==> src/rtl/logic_unit_pkg.sv <==
// Shared types for the handshaked logic responder: opcode encoding,
// responder FSM states and the completed-transaction counter width.
package logic_unit_pkg;

    typedef enum logic [2:0] {
        OP_AND   = 3'd0,
        OP_OR    = 3'd1,
        OP_XOR   = 3'd2,
        OP_NAND  = 3'd3,
        OP_NOR   = 3'd4,
        OP_XNOR  = 3'd5,
        OP_NOT_A = 3'd6,
        OP_PASS_A = 3'd7
    } logic_op_e;

    typedef enum logic [1:0] {
        ST_IDLE = 2'd0,
        ST_EXEC = 2'd1,
        ST_RESP = 2'd2
    } lu_state_e;

    localparam int LU_COUNT_W = 16;

endpackage

==> src/rtl/logic_unit_alu.sv <==
// Purely combinational opcode-to-result bitwise function with zero detect.
// The zero flag is taken from the final result, after any inversion.
module logic_unit_alu
    import logic_unit_pkg::*;
#(
    parameter int WIDTH = 4
) (
    input  logic [2:0]       op_i,
    input  logic [WIDTH-1:0] a_i,
    input  logic [WIDTH-1:0] b_i,
    output logic [WIDTH-1:0] result_o,
    output logic             zero_o
);

    // Select the bitwise function; B is ignored for the single-operand ops.
    always_comb begin
        result_o = a_i;
        case (logic_op_e'(op_i))
            OP_AND:    result_o = a_i & b_i;
            OP_OR:     result_o = a_i | b_i;
            OP_XOR:    result_o = a_i ^ b_i;
            OP_NAND:   result_o = ~(a_i & b_i);
            OP_NOR:    result_o = ~(a_i | b_i);
            OP_XNOR:   result_o = ~(a_i ^ b_i);
            OP_NOT_A:  result_o = ~a_i;
            OP_PASS_A: result_o = a_i;
            default:   result_o = a_i;
        endcase
    end

    assign zero_o = (result_o == '0);

endmodule

==> src/rtl/logic_unit_resp.sv <==
// Handshaked bitwise logic responder: IDLE accepts a request, EXEC computes
// from the captured operands, RESP presents a held result until taken.
// Optional feature macro: LOGIC_UNIT_RESP_COUNT_EN adds the saturating
// txn_count output counting completed response handshakes.
module logic_unit_resp
    import logic_unit_pkg::*;
#(
    parameter int WIDTH = 4
) (
    input  logic                  clk,
    input  logic                  rst_n,
    input  logic                  req_valid,
    output logic                  req_ready,
    input  logic [2:0]            req_op,
    input  logic [WIDTH-1:0]      req_a,
    input  logic [WIDTH-1:0]      req_b,
    output logic                  rsp_valid,
    input  logic                  rsp_ready,
    output logic [WIDTH-1:0]      rsp_result,
    output logic                  rsp_zero
`ifdef LOGIC_UNIT_RESP_COUNT_EN
    ,
    output logic [LU_COUNT_W-1:0] txn_count
`endif
);

    lu_state_e        state_q, state_d;
    logic [2:0]       op_q;
    logic [WIDTH-1:0] a_q, b_q;
    logic [WIDTH-1:0] result_q;
    logic             zero_q;
    logic [WIDTH-1:0] alu_result;
    logic             alu_zero;
    logic             accept;

    // Handshake outputs come straight from the registered state.
    assign req_ready  = (state_q == ST_IDLE);
    assign rsp_valid  = (state_q == ST_RESP);
    assign accept     = req_ready && req_valid;
    assign rsp_result = result_q;
    assign rsp_zero   = zero_q;

    // FSM state register; reset aborts any in-flight transaction.
    always_ff @(posedge clk or negedge rst_n) begin
        if (!rst_n) state_q <= ST_IDLE;
        else        state_q <= state_d;
    end

    // FSM next-state: one cycle each in IDLE-accept, EXEC and RESP.
    always_comb begin
        state_d = state_q;
        case (state_q)
            ST_IDLE: if (req_valid) state_d = ST_EXEC;
            ST_EXEC: state_d = ST_RESP;
            ST_RESP: if (rsp_ready) state_d = ST_IDLE;
            default: state_d = ST_IDLE;
        endcase
    end

    // Operand capture on accept only; later input changes are ignored.
    always_ff @(posedge clk) begin
        if (accept) begin
            op_q <= req_op;
            a_q  <= req_a;
            b_q  <= req_b;
        end
    end

    logic_unit_alu #(.WIDTH(WIDTH)) u_alu (
        .op_i     (op_q),
        .a_i      (a_q),
        .b_i      (b_q),
        .result_o (alu_result),
        .zero_o   (alu_zero)
    );

    // Response registers load in EXEC and hold through RESP backpressure.
    always_ff @(posedge clk or negedge rst_n) begin
        if (!rst_n) begin
            result_q <= '0;
            zero_q   <= 1'b0;
        end else if (state_q == ST_EXEC) begin
            result_q <= alu_result;
            zero_q   <= alu_zero;
        end
    end

`ifdef LOGIC_UNIT_RESP_COUNT_EN
    logic [LU_COUNT_W-1:0] cnt_q, cnt_d;

    assign cnt_d     = (cnt_q == {LU_COUNT_W{1'b1}}) ? cnt_q : cnt_q + 1'b1;
    assign txn_count = cnt_q;

    // Completed-handshake counter, saturating at all-ones.
    always_ff @(posedge clk or negedge rst_n) begin
        if (!rst_n)                      cnt_q <= '0;
        else if (rsp_valid && rsp_ready) cnt_q <= cnt_d;
    end
`endif

endmodule

==> config.mk <==
export PLATFORM = asap7
export DESIGN_NAME = logic_unit_resp
export DESIGN_NICKNAME = d
export VERILOG_FILES = /design/src/rtl/logic_unit_pkg.sv /design/src/rtl/logic_unit_alu.sv /design/src/rtl/logic_unit_resp.sv
export SDC_FILE = /design/constraint.sdc
export NUM_CORES = 1
export LEC_CHECK = 0
export ABC_AREA = 1
export BUFFER_PORTS_ARGS = -buffer_cell BUFx4_ASAP7_75t_R
export CORE_MARGIN = 1
export CORE_UTILIZATION = 45
export CORNER = BC
export CTS_CLUSTER_SIZE = 12
export DETAILED_ROUTE_END_ITERATION = 10
export MAX_ROUTING_LAYER = M5
export PLACE_DENSITY = 0.69
export REMOVE_ABC_BUFFERS = 1
export SLEW_MARGIN = 20
export SYNTH_ARGS = -nofsm -noshare
export SYNTH_HDL_FRONTEND = slang
export SYNTH_SLANG_ARGS = --single-unit
==> constraint.sdc <==
# times in ps, capacitances in fF
create_clock -name clk -period 250 [get_ports clk]
set_clock_uncertainty 5 [all_clocks]
set_input_delay 12.5 -clock clk [delete_from_list [all_inputs] [get_ports clk]]
set_output_delay 12.5 -clock clk [all_outputs]
set_load 1 [all_outputs]
==> asap7_excerpts/config.mk <==
# Excerpt of asap7/config.mk
# The design's config.mk overrides what is set with ?=.
export DONT_USE_CELLS          = *x1p*_ASAP7* *xp*_ASAP7*
export DONT_USE_CELLS          += SDF* ICG*
export IO_PLACER_H             ?= M4
export IO_PLACER_V             ?= M5
export MIN_ROUTING_LAYER       ?= M2
export MIN_CLK_ROUTING_LAYER   ?= M4
export MAX_ROUTING_LAYER       ?= M7
==> asap7_excerpts/tech.lef <==
# Excerpt of asap7/lef/asap7_tech_1x_201209.lef
LAYER M1
  TYPE ROUTING ;
  DIRECTION VERTICAL ;
  PITCH 0.036 ;
  WIDTH 0.018 ;
END M1
LAYER M2
  TYPE ROUTING ;
  DIRECTION HORIZONTAL ;
  WIDTH 0.018 ;
  PITCH 0.045 0.036 ;
END M2
LAYER M3
  TYPE ROUTING ;
  DIRECTION VERTICAL ;
  PITCH 0.036 ;
  WIDTH 0.018 ;
END M3
LAYER M4
  TYPE ROUTING ;
  DIRECTION HORIZONTAL ;
  PITCH 0.048 ;
  WIDTH 0.024 ;
END M4
LAYER M5
  TYPE ROUTING ;
  DIRECTION VERTICAL ;
  PITCH 0.048 ;
  WIDTH 0.024 ;
END M5
LAYER M6
  TYPE ROUTING ;
  DIRECTION HORIZONTAL ;
  PITCH 0.064 ;
  WIDTH 0.032 ;
END M6
LAYER M7
  TYPE ROUTING ;
  DIRECTION VERTICAL ;
  PITCH 0.064 ;
  WIDTH 0.032 ;
  TYPE ROUTING ;
  DIRECTION VERTICAL ;
END M7
# Excerpt of asap7/lef/asap7sc7p5t_28_R_1x_220121a.lef
SITE asap7sc7p5t
  CLASS CORE ;
  SIZE 0.054 BY 0.270 ;
END asap7sc7p5t
==> asap7_excerpts/setRC.tcl <==
# Excerpt of asap7/setRC.tcl
# Resistance in kohm and capacitance in fF, per um of wire. Final timing uses extracted values instead.
set_layer_rc -layer M2 -resistance 4.62311E-02 -capacitance 1.84542E-01
set_layer_rc -layer M3 -resistance 3.63251E-02 -capacitance 1.53955E-01
set_layer_rc -layer M4 -resistance 2.03083E-02 -capacitance 1.89434E-01
set_layer_rc -layer M5 -resistance 1.93005E-02 -capacitance 1.71593E-01
set_layer_rc -layer M6 -resistance 1.18619E-02 -capacitance 1.76146E-01
set_layer_rc -layer M7 -resistance 1.25311E-02 -capacitance 1.47030E-01
set_wire_rc -signal -resistance 3.23151E-02 -capacitance 1.73323E-01
set_wire_rc -clock -resistance 5.13971E-02 -capacitance 1.44549E-01
==> asap7_excerpts/cells.lib <==
/* Parts of the Liberty data used for synthesis and timing (excerpt, values as in the source).
   Cells: for some kinds of gate, the type with the most instances after synthesis of run 1. Some
   cells of the worst setup path after layout of run 1 are included. Delay tables are given for some
   arcs of that path. All files have the units and conditions of the first. Other cells, attributes
   and tables are omitted. */
/* asap7/lib/NLDM/asap7sc7p5t_AO_RVT_FF_nldm_211120.lib.gz */
library (asap7sc7p5t_AO_RVT_FF_nldm_211120) {
  delay_model : table_lookup;
  capacitive_load_unit (1,ff);
  leakage_power_unit : "1pW";
  time_unit : "1ps";
  voltage_unit : "1V";
  nom_temperature : 0;
  nom_voltage : 0.77;
  operating_conditions (PVT_0P77V_0C) {
    process : 1;
    temperature : 0;
    voltage : 0.77;
  }
  cell (AO21x1_ASAP7_75t_R) {
    area : 0.08748;
    leakage_power () {
      value : 82.0151;
    }
    pin (Y) {
      direction : output;
      function : "(A1 * A2) + (B)";
      max_capacitance : 46.08;
    }
    pin (A1) {
      direction : input;
      capacitance : 0.620008;
      rise_capacitance : 0.620008;
      fall_capacitance : 0.611597;
    }
    pin (A2) {
      direction : input;
      capacitance : 0.634173;
      rise_capacitance : 0.634173;
      fall_capacitance : 0.634001;
    }
    pin (B) {
      direction : input;
      capacitance : 0.634463;
      rise_capacitance : 0.626818;
      fall_capacitance : 0.634463;
    }
  }
}
/* asap7/lib/NLDM/asap7sc7p5t_INVBUF_RVT_FF_nldm_220122.lib.gz */
library (asap7sc7p5t_INVBUF_RVT_FF_nldm_211120) {
  cell (INVx1_ASAP7_75t_R) {
    area : 0.04374;
    leakage_power () {
      value : 32.6162;
    }
    pin (Y) {
      direction : output;
      function : "!A";
      max_capacitance : 46.08;
    }
    pin (A) {
      direction : input;
      capacitance : 0.683716;
      rise_capacitance : 0.683678;
      fall_capacitance : 0.683716;
    }
  }
}
/* asap7/lib/NLDM/asap7sc7p5t_SIMPLE_RVT_FF_nldm_211120.lib.gz */
library (asap7sc7p5t_SIMPLE_RVT_FF_nldm_250407) {
  lu_table_template (delay_template_7x7) {
    variable_1 : input_net_transition;
    variable_2 : total_output_net_capacitance;
  }
  cell (NAND2x1_ASAP7_75t_R) {
    area : 0.08748;
    cell_leakage_power : 73.0228;
    leakage_power () {
      value : 73.0228;
    }
    pin (Y) {
      direction : output;
      function : "(!A) + (!B)";
      max_capacitance : 46.08;
    }
    pin (A) {
      direction : input;
      capacitance : 1.07898;
      rise_capacitance : 1.07898;
      fall_capacitance : 1.04531;
    }
    pin (B) {
      direction : input;
      capacitance : 1.08055;
      rise_capacitance : 1.07894;
      fall_capacitance : 1.08055;
    }
  }
  cell (NAND3x1_ASAP7_75t_R) {
    area : 0.16038;
    pin (Y) {
      direction : output;
      function : "(!A) + (!B) + (!C)";
      max_capacitance : 46.08;
      timing () {
        related_pin : "C";
        timing_sense : negative_unate;
        timing_type : combinational;
        cell_rise (delay_template_7x7) {
          index_1 ("5, 10, 20, 40, 80, 160, 320");
          index_2 ("0.72, 1.44, 2.88, 5.76, 11.52, 23.04, 46.08");
          values ( \
            "10.8829, 12.9302, 16.903, 24.6576, 39.9629, 70.4308, 131.238", \
            "12.5021, 14.5585, 18.5541, 26.3416, 41.675, 72.1383, 132.94", \
            "15.8824, 17.9823, 21.9882, 29.7872, 45.1398, 75.6338, 136.461", \
            "21.3146, 23.981, 28.7165, 36.8085, 52.1741, 82.6925, 143.536", \
            "29.3303, 32.8168, 38.9206, 49.321, 66.3438, 96.8911, 157.764", \
            "41.6878, 46.1812, 53.8823, 67.5979, 89.7058, 125.17, 186.273", \
            "61.5529, 67.1252, 77.2317, 94.8229, 123.673, 170.141, 242.451" \
          );
        }
      }
    }
    pin (A) {
      direction : input;
      capacitance : 1.42068;
      rise_capacitance : 1.41627;
      fall_capacitance : 1.42068;
    }
    pin (B) {
      direction : input;
      capacitance : 1.38196;
      rise_capacitance : 1.38196;
      fall_capacitance : 1.33708;
    }
    pin (C) {
      direction : input;
      capacitance : 1.33341;
      rise_capacitance : 1.33341;
      fall_capacitance : 1.28371;
    }
  }
  cell (NOR2x1_ASAP7_75t_R) {
    area : 0.08748;
    cell_leakage_power : 45.8729;
    leakage_power () {
      value : 45.8729;
    }
    pin (Y) {
      direction : output;
      function : "(!A * !B)";
      max_capacitance : 46.08;
      timing () {
        related_pin : "B";
        timing_sense : negative_unate;
        timing_type : combinational;
        cell_rise (delay_template_7x7) {
          index_1 ("5, 10, 20, 40, 80, 160, 320");
          index_2 ("0.72, 1.44, 2.88, 5.76, 11.52, 23.04, 46.08");
          values ( \
            "5.97304, 7.93538, 11.7201, 19.1487, 33.8854, 63.3077, 122.093", \
            "7.35075, 9.4301, 13.2457, 20.7021, 35.4657, 64.9064, 123.721", \
            "9.11875, 11.9025, 16.3684, 23.8618, 38.6546, 68.128, 126.977", \
            "11.4874, 15.1058, 20.9371, 30.0901, 45.1159, 74.5354, 133.43", \
            "14.5919, 19.3293, 27.0275, 39.0425, 57.5385, 87.6138, 146.398", \
            "18.7822, 24.9336, 34.8863, 50.7146, 75.1764, 112.421, 172.605", \
            "24.3169, 32.3296, 45.2711, 65.9873, 98.0907, 147.468, 222.148" \
          );
        }
      }
    }
    pin (A) {
      direction : input;
      capacitance : 1.08944;
      rise_capacitance : 1.05275;
      fall_capacitance : 1.08944;
    }
    pin (B) {
      direction : input;
      capacitance : 1.10419;
      rise_capacitance : 1.10419;
      fall_capacitance : 1.10223;
    }
  }
}
/* asap7/lib/NLDM/asap7sc7p5t_SEQ_RVT_FF_nldm_220123.lib */
library (asap7sc7p5t_SEQ_RVT_FF_nldm_220123) {
  lu_table_template (delay_template_7x7) {
    variable_1 : input_net_transition;
    variable_2 : total_output_net_capacitance;
  }
  cell (DFFHQNx1_ASAP7_75t_R) {
    area : 0.2916;
    pin (QN) {
      direction : output;
      function : "IQN";
      max_capacitance : 46.08;
      timing () {
        related_pin : "CLK";
        timing_sense : non_unate;
        timing_type : rising_edge;
        cell_fall (delay_template_7x7) {
          index_1 ("5, 10, 20, 40, 80, 160, 320");
          index_2 ("0.72, 1.44, 2.88, 5.76, 11.52, 23.04, 46.08");
          values ( \
            "32.221, 35.789, 41.5655, 50.4255, 65.2031, 92.4605, 145.878", \
            "33.746, 37.3171, 43.095, 51.954, 66.7169, 93.9906, 147.409", \
            "36.461, 40.0331, 45.8049, 54.6668, 69.46, 96.7046, 150.123", \
            "40.3932, 43.9543, 49.7248, 58.5865, 73.3693, 100.627, 154.045", \
            "45.564, 49.1282, 54.8955, 63.7651, 78.5317, 105.809, 159.231", \
            "52.3004, 55.8437, 61.6145, 70.4879, 85.2735, 112.537, 165.966", \
            "60.604, 64.1543, 69.9242, 78.7897, 93.5819, 120.861, 174.31" \
          );
        }
      }
    }
    pin (CLK) {
      direction : input;
      capacitance : 0.52201;
      rise_capacitance : 0.517449;
      fall_capacitance : 0.52201;
    }
    pin (D) {
      direction : input;
      capacitance : 0.62135;
      rise_capacitance : 0.62135;
      fall_capacitance : 0.619256;
    }
    ff (IQN,IQNN) {
      clocked_on : "CLK";
      next_state : "!D";
    }
  }
}
# Word level (Yosys, flattened, before mapping)
# Index checks and enable logic that the tools add are counted.
dict set report op_classes {
  n_shift 0
  reduce_logical 5
  n_bitwise 7
  eq_ne 11
  addsub 0
  mul 0
  muxes 4
  order_cmp 0
  div_mod_pow 0
}
# cell count
set op_table {}
lappend op_table {{4-bit case mux with 8 select lines} 1}
lappend op_table {{4-bit NOT} 4}
lappend op_table {{3-bit == test, second input constant} 4}
lappend op_table {{3-bit by 2-bit == test with 1-bit output, second input constant} 2}
lappend op_table {{2-bit case mux with 3 select lines} 1}
lappend op_table {{4-bit bitwise AND} 1}
lappend op_table {{4-bit logical NOT} 1}
lappend op_table {{2-bit 2-to-1 mux} 2}
lappend op_table {{4-bit bitwise OR} 1}
lappend op_table {{4-bit XOR} 1}
lappend op_table {{3-bit by 1-bit == test with 1-bit output, second input constant} 1}
lappend op_table {{3-bit logical NOT} 1}
lappend op_table {{2-bit by 1-bit == test with 1-bit output, second input constant} 1}
lappend op_table {{2-bit == test, second input constant} 1}
lappend op_table {{2-bit logical NOT} 1}
lappend op_table {{2-bit by 1-bit inequality test with 1-bit output, second input constant} 1}
lappend op_table {{2-bit inequality test, second input constant} 1}
lappend op_table {{2-bit AND reduction} 1}
lappend op_table {{1-bit logical AND} 1}
dict set report totals {
  ram_bits 0
  latch_bits 0
  n_memories 0
  rom_bits 0
  input_bits 15
  regBits 18
}

# Logic depth before layout (Yosys ltp)
# Gate-level depths: netlist of run 1.
dict set report depth {
  ltp_word 4
  mapped_depth 10
  ltp_nobuf 9
}

# Modules after synthesis
# Synthesis of run 1 repeated with hierarchy kept, for this count alone.
dict set report hier_totals {
  cells_unflattened 208
  area_unflattened_um2 23.736
}
# module seq_area_each_um2 instances cells_each area_each_um2
set by_module_without_submodules {}
lappend by_module_without_submodules {logic_unit_resp 5.861 1 97 12.451}
lappend by_module_without_submodules {logic_unit_alu 0.000 1 111 11.285}

# Worst setup path after synthesis of run 1
# Ideal clock, no wire load.
dict set report synth_path {
  path_type {flip-flop to flip-flop}
  from {reg a_q[1]}
  to {reg zero_q (netlist: rsp_zero)}
  path_stages_with_launch 9
  slack_ps 85.1
  setup_ps 15.0
  arrival_time_ps 144.9
  path_cell_list {DFFHQNx1 -> AND2x2 -> NOR2x1 -> NOR2x1 -> NOR2x1 -> NAND2x1 -> NOR2x1 -> NAND2x1 -> OAI21x1}
}
dict set report synth_between {
  elab_chain_cells 4
}
# element line_no
set synth_rtl {}
lappend synth_rtl {{start, declared} logic_unit_resp.sv:29} ;# logic [WIDTH-1:0] a_q, b_q;
lappend synth_rtl {{start signal, assigned} logic_unit_resp.sv:64} ;# a_q <= req_a;
lappend synth_rtl {{4-bit XOR, or another cell as far along} {logic_unit_alu.sv:21, logic_unit_alu.sv:24}}
lappend synth_rtl {{4-bit NOT (on tied branches)} {logic_unit_alu.sv:24, logic_unit_alu.sv:22, logic_unit_alu.sv:23}}
lappend synth_rtl {{4-bit case mux with 8 select lines *} logic_unit_alu.sv:18} ;# case (logic_op_e'(op_i))
lappend synth_rtl {{4-bit logical NOT *} logic_unit_alu.sv:31} ;# assign zero_o = (result_o == '0);
lappend synth_rtl {{end signal, assigned} logic_unit_resp.sv:84} ;# zero_q <= alu_zero;
lappend synth_rtl {{end, declared} logic_unit_resp.sv:31} ;# logic zero_q;
# Mark *: on every way between the ends. The rest lies on a longest branch, timed or not.
# A chain may end at the register's enable or synchronous reset.

# Worst setup path in the final report of run 1
dict set report layout_path {
  from {reg op_q[2]}
  to {reg zero_q (netlist: rsp_zero)}
}
dict set report layout_between {
  elab_chain_cells 3
}
# element line_no
set layout_rtl {}
lappend layout_rtl {{start, declared} logic_unit_resp.sv:28} ;# logic [2:0] op_q;
lappend layout_rtl {{start signal, assigned} logic_unit_resp.sv:63} ;# op_q <= req_op;
lappend layout_rtl {{3-bit == test, or another cell as far along} logic_unit_alu.sv:18}
lappend layout_rtl {{4-bit case mux with 8 select lines *} logic_unit_alu.sv:18}
lappend layout_rtl {{4-bit logical NOT *} logic_unit_alu.sv:31}
# Marked as above.

# Cells and area after synthesis of run 1, for the excerpt's cell types
# cell_type count total_area_um2
set synth_cell_usage {}
lappend synth_cell_usage {NOR2x1 44 3.849}
lappend synth_cell_usage {NAND2x1 16 1.400}
lappend synth_cell_usage {INVx1 14 0.612}
lappend synth_cell_usage {AO21x1 13 1.137}
lappend synth_cell_usage {DFFHQNx1 11 3.208}
lappend synth_cell_usage {NAND3x1 3 0.481}
lappend synth_cell_usage {{types not in the excerpt (23)} 54 8.077}
lappend synth_cell_usage {{all cells} 155 18.764}

# Cell delays on the worst setup path of the routed design of run 1
# Loads are pin plus wire capacitance. Wire resistance can move a delay away from a plain table lookup.
dict set report layout_path_start {
  path_type {flip-flop to flip-flop}
  launch_clk_at_ps 33.2
}
# cell_type pins edge_in_out wire_delay_in_ps input_transition_ps load_fF arc_delay_ps out_arrival_ps
set layout_arcs {}
lappend layout_arcs {DFFHQNx1 {CLK to QN} {rise to fall} 0.0 23.3 12.98 72.9 106.0}
lappend layout_arcs {NAND3x1 {C to Y} {fall to rise} 1.3 75.3 5.26 45.9 153.3}
lappend layout_arcs {NOR2x1 {B to Y} {rise to fall} 0.4 53.7 1.14 14.3 168.0}
lappend layout_arcs {NOR2x1 {B to Y} {fall to rise} 0.1 16.8 1.33 10.7 178.7}
lappend layout_arcs {NAND2x1 {B to Y} {rise to fall} 0.1 13.7 1.50 8.8 187.7}
lappend layout_arcs {NOR3x1 {A to Y} {fall to rise} 0.1 11.3 2.60 13.3 201.1}
lappend layout_arcs {NAND2x1 {B to Y} {rise to fall} 0.4 21.6 1.26 9.5 211.0}
lappend layout_arcs {OAI21x1 {A1 to Y} {fall to rise} 0.1 12.2 0.66 9.5 220.6}
dict set report layout_capture {
  arrival_time_ps 220.7
  required_time_ps 267.3
  slack_ps 46.7
}

==> results.md, run 1 <==
- Leakage: between 10 and 15 nW
- Vias in the first global route: 1284
- # DRC: 0
- DR WL/cell: approximately 1.2 um
- Non-filler cells, final: 239
- Sink Count: 18
- Final-layout fill cell count: 234
- Final hold slack: roughly 1.5 ps
- CP required: 267 ps
- CTS buffer count: 3
- Setup-failing EPs final: 0
- Final Core Density: 57.8%
- Ys Warns: 1
- Die width: 8.46 um
- Pin slew with the least headroom to its limit: roughly 87 ps
- RR Startpoint: op_q[2]$_DFFE_PP_
- Tcrit/Tclk final: 81.3%
- Pint: approximately 0.46 mW
- Site Rows: 23
- Share of layout cells above drive strength 1: ~31%
- HPWL after detailed placement: 237 um
- Top routing layer used: M5
- Clock power frac: under 10%
- Status: completed
- Simple-gate share of the synthesized area: 41.0%
- Flip-flop and latch count after synthesis: 18
- Clock Pin Slew Worst Setup and Hold Paths: 25 ps
- GRT Overall Usage: ~7.4%
- Root Driver: BUFx2
- First-pass GRT wire length: 523 um
- Flop2flop setup slack: around 47 ps
- Via count: 1202
- PortBufs: 21
- Total routed wirelength: ~280 um
- Pwr dens: 37400 nW/um2
- Remaining antenna violation count: 0
- Max cap viols: 0
- Final Max Slew Viols: 0
- Area grow syn2layout: 23.0%
- WL M2: 110 um
- Reg power frac: 34.5%
- Largest area contributor in the netlist: NOR2x1
- Kind of critical path: flop to flop
- Combinational family with the most area after synthesis: simple AND/OR/NAND/NOR gates
- Critical path launch point: op_q[2]$_DFFE_PP_
- Worst Setup EP: rsp_zero$_DFFE_PN0P_
- Num ports: 22
- Synth top area cells: NOR2x1 (21%), DFFHQNx1 (17%), DFFASRHQNx1 (14%)
- Xor/xnor share of the synthesized area: 2.64%
- Fmax: 4.92 GHz
- Placed cell count: 220
- Worst Hold Class: input pin to flop
- Area share of the largest cell type after synthesis: 20.5%
- Core area: 39.9 um2
- Post-Syn Area per Cell: 0.121 um2
- Diode count: 0
- RD Place Congestion: 0.518
- DR vias/cell: ~5.0
- Setup TNS: 0 ps
- Netlist cell types: 29
- Sequential area share after synthesis: a little under a third
- Die ar.: 71.5 um2
- Cell count after synthesis: 155
- Max FO, Critical Path: 9
- Combinational Power Share: 58.8%
- VDD IR max: 0.00852 V
- H-tree lvl count: 1
- Crit start category: flop
- Sw Share: around 47%
- CTS tree: built
- RSZ-0062 raised after global routing: false
- Compound-Gate Fraction of Synth Area: 15.2%
- NumNets Final: 209
- Wire length on M3: 134 um
- Adder-cell area share of the yosys netlist: 0%
- Area of the mapped netlist: 18.8 um2
- Cts repair resizes: 0
- Worst Path Arrival: 221 ps
- Worst skew pair latency: approximately 34 ps
- Die height: 8.46 um
- R2r worst-path depth: 7
- Initial DRC Count: 30
- R2r endpoint: rsp_zero$_DFFE_PN0P_
- Placed instance area: 21.7 um2
- Critical path capture point type: flop
- Sw Pwr: slightly above 0.4 mW
- Starting Density: ~47%
- CTS Buffer Depth: 2
- Largest net degree at the start of global routing: 24
- GR Overflow Total: 0
- Hold Fails Final Rpt: 0
- DR WL M4: 18 um
- Max_slew headroom: 72.9%
- DR pass1 iterations: 2
- Cell area after layout: 23.1 um2
- Time the worst path needs with I/O delays and setup: 203 ps
==> power by group through the flow <==
stage	combinational [mW]	clock, mW	sequential, mW
after floorplan	0.427	0	0.296
after global placement	0.503	0	0.302
after detailed placement	0.507	0	0.304
after global routing	0.536	0.0613	0.304
after CTS	0.514	0.0581	0.299
final	0.507	0.0575	0.298
==> flip-flops by register name, indices dropped and copies added, names as in the netlist <==
name        flops
a_q             4
b_q             4
op_q            3
rsp_result      4
rsp_zero        1
state_q         2
==> per-layer routing <==
layer / vias up / track usage, %
M3: 40 / 12.0
M7: - / -
M1: 542 / -
M4: 16 / 1.74
M5: 0 / 2.33
M2: 604 / 11.6
M6: 0 / -
==> cells in the mapped netlist <==
library cell	instances
AOI21x1	7
DFFHQNx1	11
AND2x2	5
NAND2x1	16
INVx2	1
INVx3	1
XNOR2x1	1
NOR3x1	2
OAI21x1	3
BUFx6f	3
INVx1	14
AO21x1	13
BUFx3	2
AND3x2	1
OA21x2	1
NOR2x2	3
INVx4	2
AOI22x1	3
DFFASRHQNx1	7
AND3x4	1
NAND2x2	1
AND3x1	1
AND2x4	1
BUFx2	4
TIEHIx1	1
NOR2x1	44
OR3x1	1
XNOR2x2	2
NAND3x1	3
==> worst min-delay path by stage <==
stage | start | end | slack (ps) | cells past startpoint
global route | req_a[3] | a_q[3]$_DFFE_PP_ | 0.05 | 3
detailed placement | rst_n | rsp_result[0]$_DFFE_PN0P_ | 11 | 1
finish | rsp_ready | state_q[1]$_DFFE_PN0P_ | 1 | 4
global placement | rst_n | rsp_result[0]$_DFFE_PN0P_ | 11 | 1
floorplan | rst_n | rsp_result[0]$_DFFE_PN0P_ | -9 | 0
CTS | req_a[3] | a_q[3]$_DFFE_PP_ | 1 | 3
==> through the flow <==
step | total power [mW] | setup WS, ps
floorplan | 0.723 | 59.8
global placement | 0.804 | 52.3
detailed placement | 0.811 | 48.1
CTS | 0.871 | 46.2
global route | 0.901 | 39.0
finish | 0.863 | 46.7
==> layout make-up <==
class	count	area, um2	area share [%]
Multi-Input combinational cell	109	11.0	47.8
Sequential cell	18	5.86	25.4
Timing Repair Buffer	37	3.32	14.4
Tap cell	46	1.34	5.81
Inverter	18	0.919	3.98
Tie cell	7	0.306	1.33
Clock buffer	4	0.292	1.26
==> critical path: stages, from the launching register on <==
cell and delay [ps]:
DFFHQNx1 73, NAND3x1 46, NOR2x1 14, NOR2x1 11
NAND2x1 9, NOR3x1 13, NAND2x1 9, OAI21x1 10
==> cells by family (layout without fill, tap and decap cells) <==
group | after synthesis | count (layout)
and+or+nand+nor | 79 | 79
AOI/OAI and AO/OA | 27 | 27
buffers and inverters | 27 | 59
DFF | 18 | 18
other | 1 | 7
xor gates and xnor gates | 3 | 3
==> layout by cell type (no fill, tap or decap), drive strengths merged <==
cell,instances
OR3,1
INV,18
AND3,3
NOR3,2
DFFASRHQN,7
NAND2,17
BUF,41
AO21,13
AND2,6
OA21,1
NOR2,47
AOI21,7
AOI22,3
DFFHQN,11
TIEHI,7
NAND3,3
XNOR2,3
OAI21,3
==> what timing repair did <==
item                                    in CTS  in global routing
endpoints found under the hold margin       19                  0
endpoints found under the setup margin       0                  0
hold buffers                                15                  0
setup buffers                                0                  0
Note: power is estimated with default switching activity, not from simulation.
==> run 2, diff against run 1 <==
--- a/config.mk
+++ b/config.mk
@@ -13,7 +13,7 @@
 export CTS_CLUSTER_SIZE = 12
 export DETAILED_ROUTE_END_ITERATION = 10
 export MAX_ROUTING_LAYER = M5
-export PLACE_DENSITY = 0.69
+export PLACE_DENSITY = 0.71
 export REMOVE_ABC_BUFFERS = 1
 export SLEW_MARGIN = 20
 export SYNTH_ARGS = -nofsm -noshare
==> constraint.sdc (replaced) <==
# times in ps, capacitances in fF
create_clock -name clk -period 170 [get_ports clk]
set_clock_uncertainty 5 [all_clocks]
set_input_delay 8.5 -clock clk [delete_from_list [all_inputs] [get_ports clk]]
set_output_delay 8.5 -clock clk [all_outputs]
set_load 1 [all_outputs]
==> results.md, run 2 (synthesized netlist as in run 1, its figures left out) <==
- Starting Density: 47.0% (unchanged)
- GR Overflow Total: 0 (unchanged)
- HPWL after detailed placement: 256 um (+8.4%)
- DR WL/cell: 1.20 um (+3.6%)
- Diode count: 0 (unchanged)
- H-tree lvl count: 1 (unchanged)
- Die height: 8.46 um (unchanged)
- PortBufs: 21 (unchanged)
- Max FO, Critical Path: 6 (-3)
- Site Rows: 23 (unchanged)
- Most common cell after layout, fill and taps aside: NOR2x1
- RR Startpoint: op_q[1]$_DFFE_PP_
- Time the worst path needs with I/O delays and setup: 172 ps (-30.9 ps)
- NumNets Final: 234 (+12%)
- Placed cell count: 231 (+5.0%)
- Vias in the first global route: 1458 (+14%)
- Die ar.: 71.5 um2 (unchanged)
- WL M2: 111 um (+0.91%)
- Setup-failing EPs final: 2 (+2)
- Leakage: 15.2 nW (+16%)
- Pwr dens: 55200 nW/um2 (+48%)
- Max cap viols: 0 (unchanged)
- Initial DRC Count: 7 (-77%)
- GRT Overall Usage: 8.30% (+0.86 points)
- CTS Buffer Depth: 2 (unchanged)
- Share of layout cells above drive strength 1: 40.4% (+9.3 points)
- Hold Fails Final Rpt: 0 (unchanged)
- DR vias/cell: 5.16 (+2.7%)
- # DRC: 0 (unchanged)
- Num ports: 22 (unchanged)
- CTS buffer count: 3 (unchanged)
- CP required: 187 ps (-81 ps)
- Core area: 39.9 um2 (unchanged)
- Status: finished, violations left
- CTS tree: built
- Setup TNS: -2.71 ps (-2.71 ps)
- Crit start category: flop
- Die width: 8.46 um (unchanged)
- Power, Total: 1.42 mW (+64%)
- Kind of critical path: flop to flop
- Flop2flop setup slack: -2 ps (-49 ps)
- Area grow syn2layout: 36.7%
- DR WL M4: 19 um (+5.6%)
- Failing checks: negative setup slack
- Max_slew headroom: 87.2% (+14 points)
- Largest net degree at the start of global routing: 24 (unchanged)
- Critical path capture point type: flop
- DR pass1 iterations: 2 (unchanged)
- Sink Count: 18 (unchanged)
- Critical path launch point: op_q[1]$_DFFE_PP_
- Wire length on M3: 173 um (+29%)
- First-pass GRT wire length: 573 um (+9.6%)
- RSZ-0062 raised after global routing: true
- Total routed wirelength: 318 um (+14%)
- Final Max Slew Viols: 0 (unchanged)
- Worst skew pair latency: 34 ps (about the same)
- Non-filler cells, final: 264 (+10%)
- Worst Hold Class: input pin to async pin
- RD Place Congestion: 0.532 (+2.8%)
- Clock Pin Slew Worst Setup and Hold Paths: 24 ps (about the same)
- Remaining antenna violation count: 0 (unchanged)
- Tcrit/Tclk final: 101% (+20 points)
- Fmax: 5.80 GHz (+18%)
- Via count: 1363 (+13%)
- Pin slew with the least headroom to its limit: 41.0 ps (-45.6 ps)
- VDD IR max: 0.0137 V (+60%)
- Commonest non-fill, non-tap cells in the layout: NOR2x1 (44), BUFx2 (31), BUFx4 (21)
- Worst Path Arrival: 189 ps (-31 ps)
- Root Driver: BUFx2
- Final Worst Setup Slack: -2.43 ps (-49.1 ps)
-- run 2: cell count changes in the layout (fill, tap and decap cells not counted), sizes merged --
cell,before,now
BUF,41,66
-- run 2: through the flow --
stage | setup WS (ps) | area [um2] | hold slack [ps] | utilization [%]
after global routing | -8.17 | 25.6 | 1.30 | 64.3
after CTS | -1.59 | 25.6 | 0.443 | 64.3
after floorplan | -20.2 | 18.1 | -13.4 | -
final | -2.43 | 25.6 | 1.06 | 64.3
after detailed placement | -1.40 | 22.9 | 7.16 | 57.4
after global placement | 1.36 | 22.9 | 6.74 | 57.4
-- run 2: final cells by class --
cell class | count | area (um2)
inverter | 18 | 0.919
fill | 196 | 14.3
sequential | 18 | 5.86
timing repair buffer | 62 | 5.57
clock buffer | 4 | 0.292
multi-input combinational | 109 | 11.4
tie | 7 | 0.306
tap | 46 | 1.34
-- run 2: what timing repair did --
item,in CTS,in global routing
pin swaps,5,1
setup endpoints to repair,2,3
setup buffers,2,0
resized for setup,3,0
hold buffers,27,0
endpoints found under the hold margin,19,0
-- run 2: final timing paths --
check | end | cells after the start
worst max-delay path | rsp_zero$_DFFE_PN0P_ | 9
worst min-delay path | rsp_zero$_DFFE_PN0P_ | 4
worst max register to register | rsp_zero$_DFFE_PN0P_ | 9
worst min register to register | rsp_result[2]$_DFFE_PN0P_ | 1
max in group asynchronous | rsp_result[2]$_DFFE_PN0P_ | 4
min in group clk | state_q[0]$_DFFE_PN0P_ | 3
-- run 2: layer usage --
metal | part of all wire, % | global-route usage (%) | vias to the layer above
M7 | 0 | - | -
M4 | 6.0 | 1.80 | 17
M6 | 0 | - | 0
M1 | - | - | 591
M2 | 35 | 11.3 | 708
M3 | 54 | 15.2 | 47
M5 | 4.4 | 2.27 | 0
-- run 2: report_power, final --
| group | switching (mW) | internal, mW |
|---|---|---|
| Combinational | 0.507 | 0.445 |
| Sequential | 0.0869 | 0.294 |
| Clock | 0.0515 | 0.0315 |
-- run 2: critical path: stages (launching register included) --
cell	delay (ps)
DFFHQNx1	44
BUFx6f	20
INVx4	9
NAND2x2	10
NOR2x2	13
NAND2x1	12
OAI21x1	11
NOR3x1	15
NAND2x1	10
OAI21x1	10
